[config.mk]
export PLATFORM = ihp-sg13g2
export DESIGN_NAME = ternary_neuron_accum
export DESIGN_NICKNAME = d
export VERILOG_FILES = /design/src/rtl/ternary_neuron_accum.sv
export SDC_FILE = /design/constraint.sdc
export NUM_CORES = 1
export LEC_CHECK = 0
export BUFFER_PORTS_ARGS = -buffer_cell sg13g2_buf_2
export CAP_MARGIN = 10
export CORE_UTILIZATION = 50
export DETAILED_ROUTE_END_ITERATION = 12
export PLACE_DENSITY_LB_ADDON = 0.12
export SLEW_MARGIN = 40
export SYNTH_ARGS = -nofsm -noshare
export SYNTH_HDL_FRONTEND = slang
export SYNTH_SLANG_ARGS = --single-unit
[constraint.sdc]
create_clock -name clk -period 3 [get_ports clk]
set_clock_uncertainty 0.05 [all_clocks]
set_input_delay 0.6 -clock clk [delete_from_list [all_inputs] [get_ports clk]]
set_output_delay 0.6 -clock clk [all_outputs]
set_load 0.01 [all_outputs]
[src/rtl/ternary_neuron_accum.sv]
// ternary_neuron_accum: accumulates NUM_CHUNKS popcount beats (positive minus
// negative weight counts) into a saturating signed sum, then emits one ternary
// neuron output by comparing the sum against thresholds sampled at the frame's
// first beat.
//
// Ports:
//   clk, rst_n          clock (rising edge), asynchronous active-low reset
//   flush               synchronous frame abort; overrides every other event
//   in_valid/in_ready   beat handshake; in_ready is low only while a result is held
//   in_pos, in_neg      unsigned popcounts of +1 and -1 weighted inputs
//   thr_hi, thr_lo      signed thresholds, captured on the first beat of a frame
//   out_valid/out_ready result handshake; result held until accepted
//   out_trit            01 = +1, 11 = -1, 00 = 0
//   out_sum             signed final accumulated sum
module ternary_neuron_accum #(
  parameter int unsigned POP_W      = 5,
  parameter int unsigned NUM_CHUNKS = 4,
  parameter int unsigned ACC_W      = 8
) (
  input  logic             clk,
  input  logic             rst_n,
  input  logic             flush,
  input  logic             in_valid,
  output logic             in_ready,
  input  logic [POP_W-1:0] in_pos,
  input  logic [POP_W-1:0] in_neg,
  input  logic [ACC_W-1:0] thr_hi,
  input  logic [ACC_W-1:0] thr_lo,
  output logic             out_valid,
  input  logic             out_ready,
  output logic [1:0]       out_trit,
  output logic [ACC_W-1:0] out_sum
);

  localparam int unsigned CNT_W   = (NUM_CHUNKS > 1) ? $clog2(NUM_CHUNKS) : 1;
  localparam int unsigned DELTA_W = POP_W + 1;
  localparam int unsigned SUM_W   = ((ACC_W > DELTA_W) ? ACC_W : DELTA_W) + 1;
  localparam int          SAT_MAX = (1 << (ACC_W - 1)) - 1;

  localparam logic signed [SUM_W-1:0] SAT_HI   = SUM_W'(SAT_MAX);
  localparam logic signed [SUM_W-1:0] SAT_LO   = SUM_W'(-SAT_MAX);
  localparam logic [CNT_W-1:0]        LAST_CNT = CNT_W'(NUM_CHUNKS - 1);

  localparam logic [1:0] TRIT_POS  = 2'b01;
  localparam logic [1:0] TRIT_NEG  = 2'b11;
  localparam logic [1:0] TRIT_ZERO = 2'b00;

  typedef enum logic [1:0] {
    IDLE  = 2'd0,
    ACCUM = 2'd1,
    EMIT  = 2'd2
  } state_t;

  state_t                    state_q, state_d;
  logic [CNT_W-1:0]          cnt_q, cnt_d;
  logic signed [ACC_W-1:0]   acc_q, acc_d;
  logic signed [ACC_W-1:0]   thr_hi_q, thr_hi_d;
  logic signed [ACC_W-1:0]   thr_lo_q, thr_lo_d;
  logic                      out_valid_d;
  logic [1:0]                out_trit_d;
  logic [ACC_W-1:0]          out_sum_d;

  logic signed [DELTA_W-1:0] delta;
  logic signed [ACC_W-1:0]   acc_base;
  logic signed [SUM_W-1:0]   sum_wide;
  logic signed [ACC_W-1:0]   acc_sat;
  logic signed [ACC_W-1:0]   thr_hi_eff;
  logic signed [ACC_W-1:0]   thr_lo_eff;
  logic [1:0]                trit_c;
  logic                      beat_accept;
  logic                      last_beat;
  logic                      in_idle;

  // Beats are blocked only while a result waits for acceptance.
  assign in_ready    = (state_q != EMIT);
  assign beat_accept = in_valid && in_ready;
  assign in_idle     = (state_q == IDLE);

  // Signed per-beat contribution and saturating accumulate; a new frame starts from 0.
  always_comb begin
    delta    = $signed({1'b0, in_pos}) - $signed({1'b0, in_neg});
    acc_base = in_idle ? '0 : acc_q;
    sum_wide = SUM_W'(acc_base) + SUM_W'(delta);
    if (sum_wide > SAT_HI) begin
      acc_sat = ACC_W'(SAT_HI);
    end else if (sum_wide < SAT_LO) begin
      acc_sat = ACC_W'(SAT_LO);
    end else begin
      acc_sat = ACC_W'(sum_wide);
    end
  end

  // Thresholds come straight from the ports on the first beat so NUM_CHUNKS=1 works.
  always_comb begin
    thr_hi_eff = in_idle ? $signed(thr_hi) : thr_hi_q;
    thr_lo_eff = in_idle ? $signed(thr_lo) : thr_lo_q;
    if (acc_sat > thr_hi_eff) begin
      trit_c = TRIT_POS;
    end else if (acc_sat < thr_lo_eff) begin
      trit_c = TRIT_NEG;
    end else begin
      trit_c = TRIT_ZERO;
    end
  end

  assign last_beat = in_idle ? (NUM_CHUNKS == 1) : (cnt_q == LAST_CNT);

  // Next-state and registered-output logic.
  always_comb begin
    state_d     = state_q;
    cnt_d       = cnt_q;
    acc_d       = acc_q;
    thr_hi_d    = thr_hi_q;
    thr_lo_d    = thr_lo_q;
    out_valid_d = out_valid;
    out_trit_d  = out_trit;
    out_sum_d   = out_sum;

    if (flush) begin
      state_d     = IDLE;
      cnt_d       = '0;
      acc_d       = '0;
      out_valid_d = 1'b0;
    end else begin
      case (state_q)
        IDLE, ACCUM: begin
          if (beat_accept) begin
            acc_d = acc_sat;
            if (in_idle) begin
              thr_hi_d = $signed(thr_hi);
              thr_lo_d = $signed(thr_lo);
            end
            if (last_beat) begin
              state_d     = EMIT;
              cnt_d       = '0;
              out_valid_d = 1'b1;
              out_sum_d   = acc_sat;
              out_trit_d  = trit_c;
            end else begin
              state_d = ACCUM;
              cnt_d   = cnt_q + CNT_W'(1);
            end
          end
        end
        EMIT: begin
          if (out_ready) begin
            state_d     = IDLE;
            out_valid_d = 1'b0;
          end
        end
        default: begin
          state_d     = IDLE;
          cnt_d       = '0;
          acc_d       = '0;
          out_valid_d = 1'b0;
        end
      endcase
    end
  end

  // State and output registers.
  always_ff @(posedge clk or negedge rst_n) begin
    if (!rst_n) begin
      state_q   <= IDLE;
      cnt_q     <= '0;
      acc_q     <= '0;
      thr_hi_q  <= '0;
      thr_lo_q  <= '0;
      out_valid <= 1'b0;
      out_trit  <= TRIT_ZERO;
      out_sum   <= '0;
    end else begin
      state_q   <= state_d;
      cnt_q     <= cnt_d;
      acc_q     <= acc_d;
      thr_hi_q  <= thr_hi_d;
      thr_lo_q  <= thr_lo_d;
      out_valid <= out_valid_d;
      out_trit  <= out_trit_d;
      out_sum   <= out_sum_d;
    end
  end

endmodule

==> flow_summary.toml, run 1 <==
[outcome]
status = "completed"

[grt]
antenna_found_initial = 0
grt_pass1_wl_um = 19700
gr-total-overflow = 0
grt_max_degree = 9
track_usage = 0.0848
grt_pass1_vias = 3267

[floorplan]
die_area_mm2 = 0.0204
pin_count = 43
die_h_um = 143
start_util = 0.511
die_w_um = 143
tapCellCount = 0
placementRows = 28
core_mm2 = 0.0114

[drt]
drc = 0
detail_route.vias_per_cell = 6.53
vias = 3306
dr.pass1.iters = 4
drt_iter0_drc = 305
wl_um = 12300
antenna_left = 0
routedWlPerCell_um = 24.4

[pwr]
vdd_drop_max_v = 0.00349
p_int_uw = 1130
sw_frac_of_total = 0.277
combPwrFrac = 0.321
clkPwrFrac = 0.144
p_seq_frac = 0.536
p_switching_uw = 433
power_uw = 1560
powerDensity_mw_per_mm2 = 238
leakagePower_uw = 0.323

[cells_and_area]
multi_input_area_mm2 = 0.00356
register_area_mm2 = 0.00191
final_cell_mix = "buf_1, o21ai_1, buf_2"
fillers = 681
final_common_cell = "buf_1"
design_area_mm2 = 0.00657
area_delta_synth_final_pct = 13.0
final_layout_size_suffix_gt1_frac = 0.140
nNetsFinal = 538
antenna_cells = 0

[setup_path]
timing.critical_path.buf_inv = 7
path_cells = "buf_2 > nor2b_2 > a221oi_1 > a221oi_1 > buf_4 > mux2_2 > nor4_1 > nor4_2 > buf_2 > buf_1 > buf_1 > a221oi_1 > o21ai_1 > buf_8 > a221oi_1 > buf_2 > nand4_1 > and4_1 > o21ai_1"
crit_fanout = 6
r2r-start = "state_q[1]"
r2r_end = "out_trit[1]"
start_kind = "primary input"
required_ps = 3050
crit_slowest_cell = "mux2_2"
critPathKind = "in2reg"
critPathMaxStageDelay_ps = 210
worstPathArrival_ps = 2880
reg2regPathDepth = 16
r2r_setup_slack_ps = 490
endpoint_kind = "flip-flop"
cp_common_cell = "a221oi_1"
crit_family = "compound AO/OA/AOI/OAI gates"

[placement]
place_congestion = 0.486
dpl.hpwl_um = 9990
port_buffers = 42
postPlaceCellArea_mm2 = 0.00632

[clocking]
clkSlewWorstSetupHoldPaths_ps = 40
clk_latency_ps = 230
cts_hold_buf = 0
htreeDepth = 3
cts_buffers = 9
cts_sinks = 39
cts_tree = "done"
cts_buffer_depth = 2
clock-root-buffer = "buf_4"

[timing]
whs_ps = 241
worst_slew_pin_slew_ps = 359
min_period_ps = 2830
max-slew-margin-rel = 0.857
drv_fanout = 0
setup_violations = 0
finalCritPeriodShare = 0.943
fmax_mhz = 354
finalMaxSlewViolations = 0
hold_viol_final = 0
fin_setup_tns_ps = 0

[logic_synthesis]
ys_ff_latch = 39
yosys_warnings = 1
syn_nets = 453
syn-instance-count = 422
netlist_area_mm2 = 0.00582
syn_area_per_cell_um2 = 13.8
yosys.cell_types.count = 33
seq_area_frac_synth = 0.329

[worst_hold_path]
hp-class = "reg2reg"
hold_depth = 2
min_from = "out_sum[6]"
worstHoldEndpoint = "out_sum[6]"

[flow_run]
drv_cap = 0
through the flow:
step	setup WS (ps)	cells	util
after floorplan	164	422	-
after global placement	-31.7	486	0.555
after detailed placement	-114	486	0.555
after CTS	112	496	0.567
after global routing	-24.2	506	0.578
final	172	506	0.578
area by class of cell:
class	count	area share
multi-input cells	335	0.542
clock inverters	1	0.000828
clock buffers	9	0.0199
repair buffers	104	0.132
inverters	18	0.0149
flip-flops and latches	39	0.291
metal layers:
layer,wire [um],share of wire,GRT usage,vias to the layer above
Metal3,5460,0.44,0.133,111
Metal2,6160,0.50,0.216,1501
Metal1,-,-,-,1694
Metal4,710,0.058,0,0
Metal5,0,0,0,-
power groups by stage:
stage          combinational, uW  clock, uW  sequential [uW]
2_1_floorplan                340          0              833
3_3_place_gp                 465          0              843
3_5_place_dp                 474          0              846
4_1_cts                      477        232              838
5_1_grt                      558        254              846
6_report                     502        225              838
synth_stat cells, drive strengths merged:
master | instances | area (um2)
nor3 | 13 | 125
and3 | 2 | 25.4
buf | 30 | 265
nor2 | 38 | 279
nand2 | 41 | 298
inv | 18 | 98.0
nor2b | 9 | 85.3
and4 | 2 | 29.0
a221oi | 17 | 247
a22oi | 11 | 119
and2 | 14 | 127
nand2b | 9 | 81.6
dfrbpq | 39 | 1910
nor4 | 7 | 98.0
a21oi | 30 | 283
nand4 | 8 | 87.1
xnor2 | 16 | 232
a21o | 9 | 114
or4 | 2 | 29.0
o21ai | 53 | 481
xor2 | 5 | 72.6
or2 | 9 | 81.6
mux2 | 30 | 544
or3 | 3 | 38.1
nand3 | 7 | 63.5
flip-flops by register name, summed over array words and instances, names as in the netlist:
| register | flops |
|---|---|
| state_q | 2 |
| thr_hi_q | 8 |
| out_trit | 2 |
| cnt_q | 2 |
| out_sum | 8 |
| out_valid | 1 |
| thr_lo_q | 8 |
| acc_q | 8 |
worst max-delay path by stage:
stage / from / endpoint / slack [ps] / cells past startpoint
after floorplan: in_neg[0] / out_trit[1] / 160 / 17
after global placement: in_neg[0] / out_trit[1] / -30 / 15
after detailed placement: in_neg[0] / out_trit[1] / -110 / 16
after CTS: in_neg[0] / out_trit[1] / 110 / 17
after global routing: in_neg[0] / out_trit[1] / -20 / 20
final: in_neg[0] / out_trit[1] / 170 / 19
worst min-delay path, cell delays in order, from the launching register on:
cell	delay (ps)
dfrbpq_1	180
nand2_1	30
o21ai_1	40
repair_timing:
item | 4_1_cts | 5_1_grt
setup endpoints to repair | 0 | 2
setup buffers | 0 | 10
gates resized for setup | 0 | 7
cell families (layout without fill, tap and decap cells):
kind of cell    count (synthesis)  after routing  share of synthesized area
mux                            30             30                     0.0936
buf+inv                        48            132                     0.0624
xor+xnor                       21             21                     0.0524
flops                          39             39                      0.329
simple gates                  164            164                      0.249
compound gates                120            120                      0.214
No activity file was read; power rests on OpenSTA's default activity.
==> run 2, diff against run 1 <==
==> constraint.sdc (replaced) <==
create_clock -name clk -period 3.45 [get_ports clk]
set_clock_uncertainty 0.05 [all_clocks]
set_input_delay 0.69 -clock clk [delete_from_list [all_inputs] [get_ports clk]]
set_output_delay 0.69 -clock clk [all_outputs]
set_load 0.01 [all_outputs]
==> flow_summary.toml, run 2 (synthesis results as in run 1) <==
[floorplan]
pin_count = 43
die_area_mm2 = 0.0204
core_mm2 = 0.0114
die_w_um = 143
die_h_um = 143
start_util = 0.511
tapCellCount = 0
placementRows = 28

[drt]
drc = 0
detail_route.vias_per_cell = 6.56
dr.pass1.iters = 4
drt_iter0_drc = 244
routedWlPerCell_um = 24.5
vias = 3128
antenna_left = 0
wl_um = 11700

[clocking]
clk_latency_ps = 220
cts_sinks = 39
clkSlewWorstSetupHoldPaths_ps = 40
cts_resized = 0
cts_buffers = 9
cts_hold_buf = 0
cts_tree = "done"
htreeDepth = 3
post-cts-setup-buffers = 0
cts_buffer_depth = 2
clock-root-buffer = "buf_4"

[setup_path]
crit_family = "compound AO/OA/AOI/OAI gates"
start_kind = "primary input"
critPathKind = "in2reg"
endpoint_kind = "flip-flop"
cp_common_cell = "a221oi_1"
required_ps = 3500
worstPathArrival_ps = 3130
path_cells = "buf_2 > nor2b_2 > a221oi_1 > a221oi_1 > buf_1 > mux2_1 > a221oi_1 > a22oi_1 > nor4_2 > buf_1 > a21oi_1 > a21oi_1 > o21ai_1 > a22oi_1 > nand4_1 > and4_1 > o21ai_1"
critPathMaxStageDelay_ps = 240
crit_slowest_cell = "a21oi_1"
crit_fanout = 5
timing.critical_path.buf_inv = 3

[pwr]
power_uw = 1330
combPwrFrac = 0.303
powerDensity_mw_per_mm2 = 211
clkPwrFrac = 0.149
p_switching_uw = 371
p_int_uw = 960
sw_frac_of_total = 0.279
p_seq_frac = 0.547
vdd_drop_max_v = 0.00339
leakagePower_uw = 0.343

[timing]
drv_fanout = 0
worst_slew_pin_slew_ps = 409
min_period_ps = 3080
max-slew-margin-rel = 0.837
finalCritPeriodShare = 0.894
fmax_mhz = 324
hold_viol_final = 0
finalMaxSlewViolations = 0
layout_setup_ws_ps = 367
setup_violations = 0
rsz0062_at_grt = "false"
fin_setup_tns_ps = 0

[flow_run]
drv_cap = 0

[cells_and_area]
nNetsFinal = 509
antenna_cells = 0
final_cell_mix = "o21ai_1, buf_2, nand2_1"
design_area_mm2 = 0.00631
final_layout_size_suffix_gt1_frac = 0.122
final_common_cell = "o21ai_1"
area_delta_synth_final_pct = 8.46

[outcome]
status = "completed"

[grt]
grt_max_degree = 9
grt_pass1_vias = 3170
antenna_found_initial = 0
track_usage = 0.0795
gr-total-overflow = 0
grt_pass1_wl_um = 18700

[placement]
dpl.hpwl_um = 9480
port_buffers = 42
pre_cts_slack_ps = 158
place_congestion = 0.484
postPlaceCellArea_mm2 = 0.00617

[worst_hold_path]
hp-class = "reg2reg"
==> run 2: cell types whose count changed in the layout (fill, tap and decap cells not counted), sizes merged <==
cell  change
buf      -29
==> run 2: cell type report <==
type	count	area, um2
Clock buffer	9	131
Clock inverter	1	5.44
Fill cell	671	5070
Inverter	18	98.0
Multi-Input combinational cell	335	3540
Sequential cell	39	1910
Timing Repair Buffer	75	621
==> run 2: layer usage <==
metal / track usage / wire length, um
Metal5: 0 / 22
Metal4: 0.000456 / 374
Metal3: 0.134 / 5430
Metal2: 0.190 / 5860
==> run 2: final timing paths <==
path	slack, ps	endpoint	depth (start not counted)	from
worst max-delay path	370	out_trit[1]	17	in_neg[0]
worst min-delay path	240	thr_lo_q[6]	2	thr_lo_q[6]
worst max register to register	780	out_trit[1]	15	state_q[1]
worst min register to register	240	thr_lo_q[6]	2	thr_lo_q[6]
max in group asynchronous	2170	thr_lo_q[3]	3	rst_n
min in group asynchronous	630	out_sum[7]	1	rst_n
==> run 2: worst register-to-register path, delay by kind of cell, from the launching register on <==
kind | cells | stage delay, ps
AOI/OAI and AO/OA | 11 | 1660
and+or+nand+nor | 3 | 410
DFF | 1 | 270
buffers and inverters | 1 | 150
==> run 2: power by group through the flow <==
stage	combinational [uW]	sequential (uW)	clock (uW)
2_1_floorplan	296	724	0
3_3_place_gp	395	734	0
3_5_place_dp	399	736	0
4_1_cts	402	729	203
5_1_grt	447	736	219
6_report	404	729	199
==> run 2: per-stage QoR <==
stage	hold WS [ps]	instances	utilization
floorplan	212	422	-
global placement	221	467	0.542
detailed placement	227	467	0.542
CTS	238	477	0.554
global route	258	477	0.554
finish	237	477	0.554
==> run 3, diff against run 2 <==
==> constraint.sdc (replaced) <==
create_clock -name clk -period 2.92 [get_ports clk]
set_clock_uncertainty 0.05 [all_clocks]
set_input_delay 0.584 -clock clk [delete_from_list [all_inputs] [get_ports clk]]
set_output_delay 0.584 -clock clk [all_outputs]
set_load 0.01 [all_outputs]
==> flow_summary.toml, run 3 (synthesis results as in run 1) <==
[setup_path]
worstPathArrival_ps = 2820
cp-endpoint = "out_trit[1]"
reg2regPathDepth = 15
r2r-start = "state_q[1]"
start_kind = "primary input"
crit_path_start = "in_neg[0]"
path_cells = "buf_2 > nor2b_2 > a221oi_1 > a221oi_1 > buf_2 > mux2_1 > nor4_2 > nor4_2 > buf_2 > a21oi_1 > or3_1 > nor3_2 > a221oi_1 > a22oi_1 > nand4_1 > and4_1 > o21ai_1"
critPathKind = "in2reg"
endpoint_kind = "flip-flop"
crit_slowest_cell = "nor3_2"
r2r_end = "out_trit[1]"
required_ps = 2970
crit_fanout = 7
critPathMaxStageDelay_ps = 220
r2r_setup_slack_ps = 470

[timing]
min_period_ps = 2770
worst_slew_pin_slew_ps = 406
hold_viol_final = 0
drv_fanout = 0
fmax_mhz = 361
max-slew-margin-rel = 0.838
finalCritPeriodShare = 0.948
fin_setup_tns_ps = 0
setup_violations = 0
finalMaxSlewViolations = 0
whs_ps = 236
layout_setup_ws_ps = 151

[clocking]
clkSlewWorstSetupHoldPaths_ps = 40
cts_buffer_depth = 2
cts_buffers = 9
cts_sinks = 39
cts_hold_buf = 0
cts_tree = "done"
clock-root-buffer = "buf_4"
htreeDepth = 3
clk_latency_ps = 220

[pwr]
combPwrFrac = 0.327
p_seq_frac = 0.530
p_int_uw = 1170
powerDensity_mw_per_mm2 = 240
p_switching_uw = 453
clkPwrFrac = 0.143
sw_frac_of_total = 0.279
leakagePower_uw = 0.318
vdd_drop_max_v = 0.00430

[drt]
detail_route.vias_per_cell = 6.42
drt_iter0_drc = 260
vias = 3395
routedWlPerCell_um = 23.1
drc = 0
wl_um = 12200
antenna_left = 0
dr.pass1.iters = 4

[grt]
grt_pass1_wl_um = 20200
track_usage = 0.0853
grt_max_degree = 9
grt_pass1_vias = 3401
antenna_found_initial = 0
gr-total-overflow = 0

[cells_and_area]
nNetsFinal = 561
final_layout_size_suffix_gt1_frac = 0.146
area_delta_synth_final_pct = 16.3
final_common_cell = "buf_1"
final_util = 0.594
design_area_mm2 = 0.00676
antenna_cells = 0
final_cell_mix = "buf_1, o21ai_1, buf_2"

[floorplan]
tapCellCount = 0
placementRows = 28
start_util = 0.511
pin_count = 43
die_w_um = 143
core_mm2 = 0.0114
die_area_mm2 = 0.0204
die_h_um = 143

[placement]
postPlaceCellArea_mm2 = 0.00654
dpl.hpwl_um = 10000
pre_cts_slack_ps = -107
port_buffers = 42
place_congestion = 0.522

[outcome]
status = "completed"

[worst_hold_path]
hold_depth = 2
hp-class = "reg2reg"

[flow_run]
drv_cap = 0
[run 3: cell types whose count changed in the layout (fill, tap and decap cells not counted), sizes merged]
cell,before,now
buf,84,136
[run 3: worst min-delay path by stage]
stage | startpoint | end
after global placement | thr_lo_q[3] | thr_lo_q[3]
after global routing | thr_lo_q[6] | thr_lo_q[6]
after floorplan | thr_lo_q[6] | thr_lo_q[6]
after detailed placement | out_sum[0] | out_sum[0]
after CTS | out_sum[0] | out_sum[0]
final | out_sum[0] | out_sum[0]
[run 3: worst max-delay path, delay by kind of cell]
family / cells / cell delay [ps]
AO/OA/AOI/OAI: 6 / 660
buffers and inverters: 3 / 340
multiplexers: 1 / 170
AND/OR/NAND/NOR: 7 / 1070
[run 3: stage by stage]
step,cells,total power [uW]
global route,529,1720
CTS,525,1610
global placement,515,1370
finish,529,1620
detailed placement,515,1380
floorplan,422,1210
[run 3: final cells by class]
type	instances	area (um2)
Clock buffer	9	131
Clock inverter	1	5.44
Fill cell	660	4620
Inverter	18	98.0
Multi-Input combinational cell	335	3600
Sequential cell	39	1910
Timing Repair Buffer	127	1020
[run 3: power by group through the flow]
| stage | registers, uW | logic [uW] | clock network [uW] |
|---|---|---|---|
| after global placement | 866 | 504 | 0 |
| after CTS | 861 | 515 | 237 |
| final | 861 | 531 | 232 |
| after floorplan | 856 | 350 | 0 |
| after global routing | 869 | 596 | 258 |
| after detailed placement | 869 | 512 | 0 |
[run 3: metal layers]
layer	global-route usage	vias up	routed length (um)
Metal5	0	-	0
Metal4	0.000684	0	492
Metal3	0.133	97	5400
Metal2	0.216	1551	6340
Metal1	-	1747	-
[run 3: repair_timing]
action                     4_1_cts  5_1_grt
resized for setup                0        8
setup endpoints to repair        0        2
setup buffers                    0        4
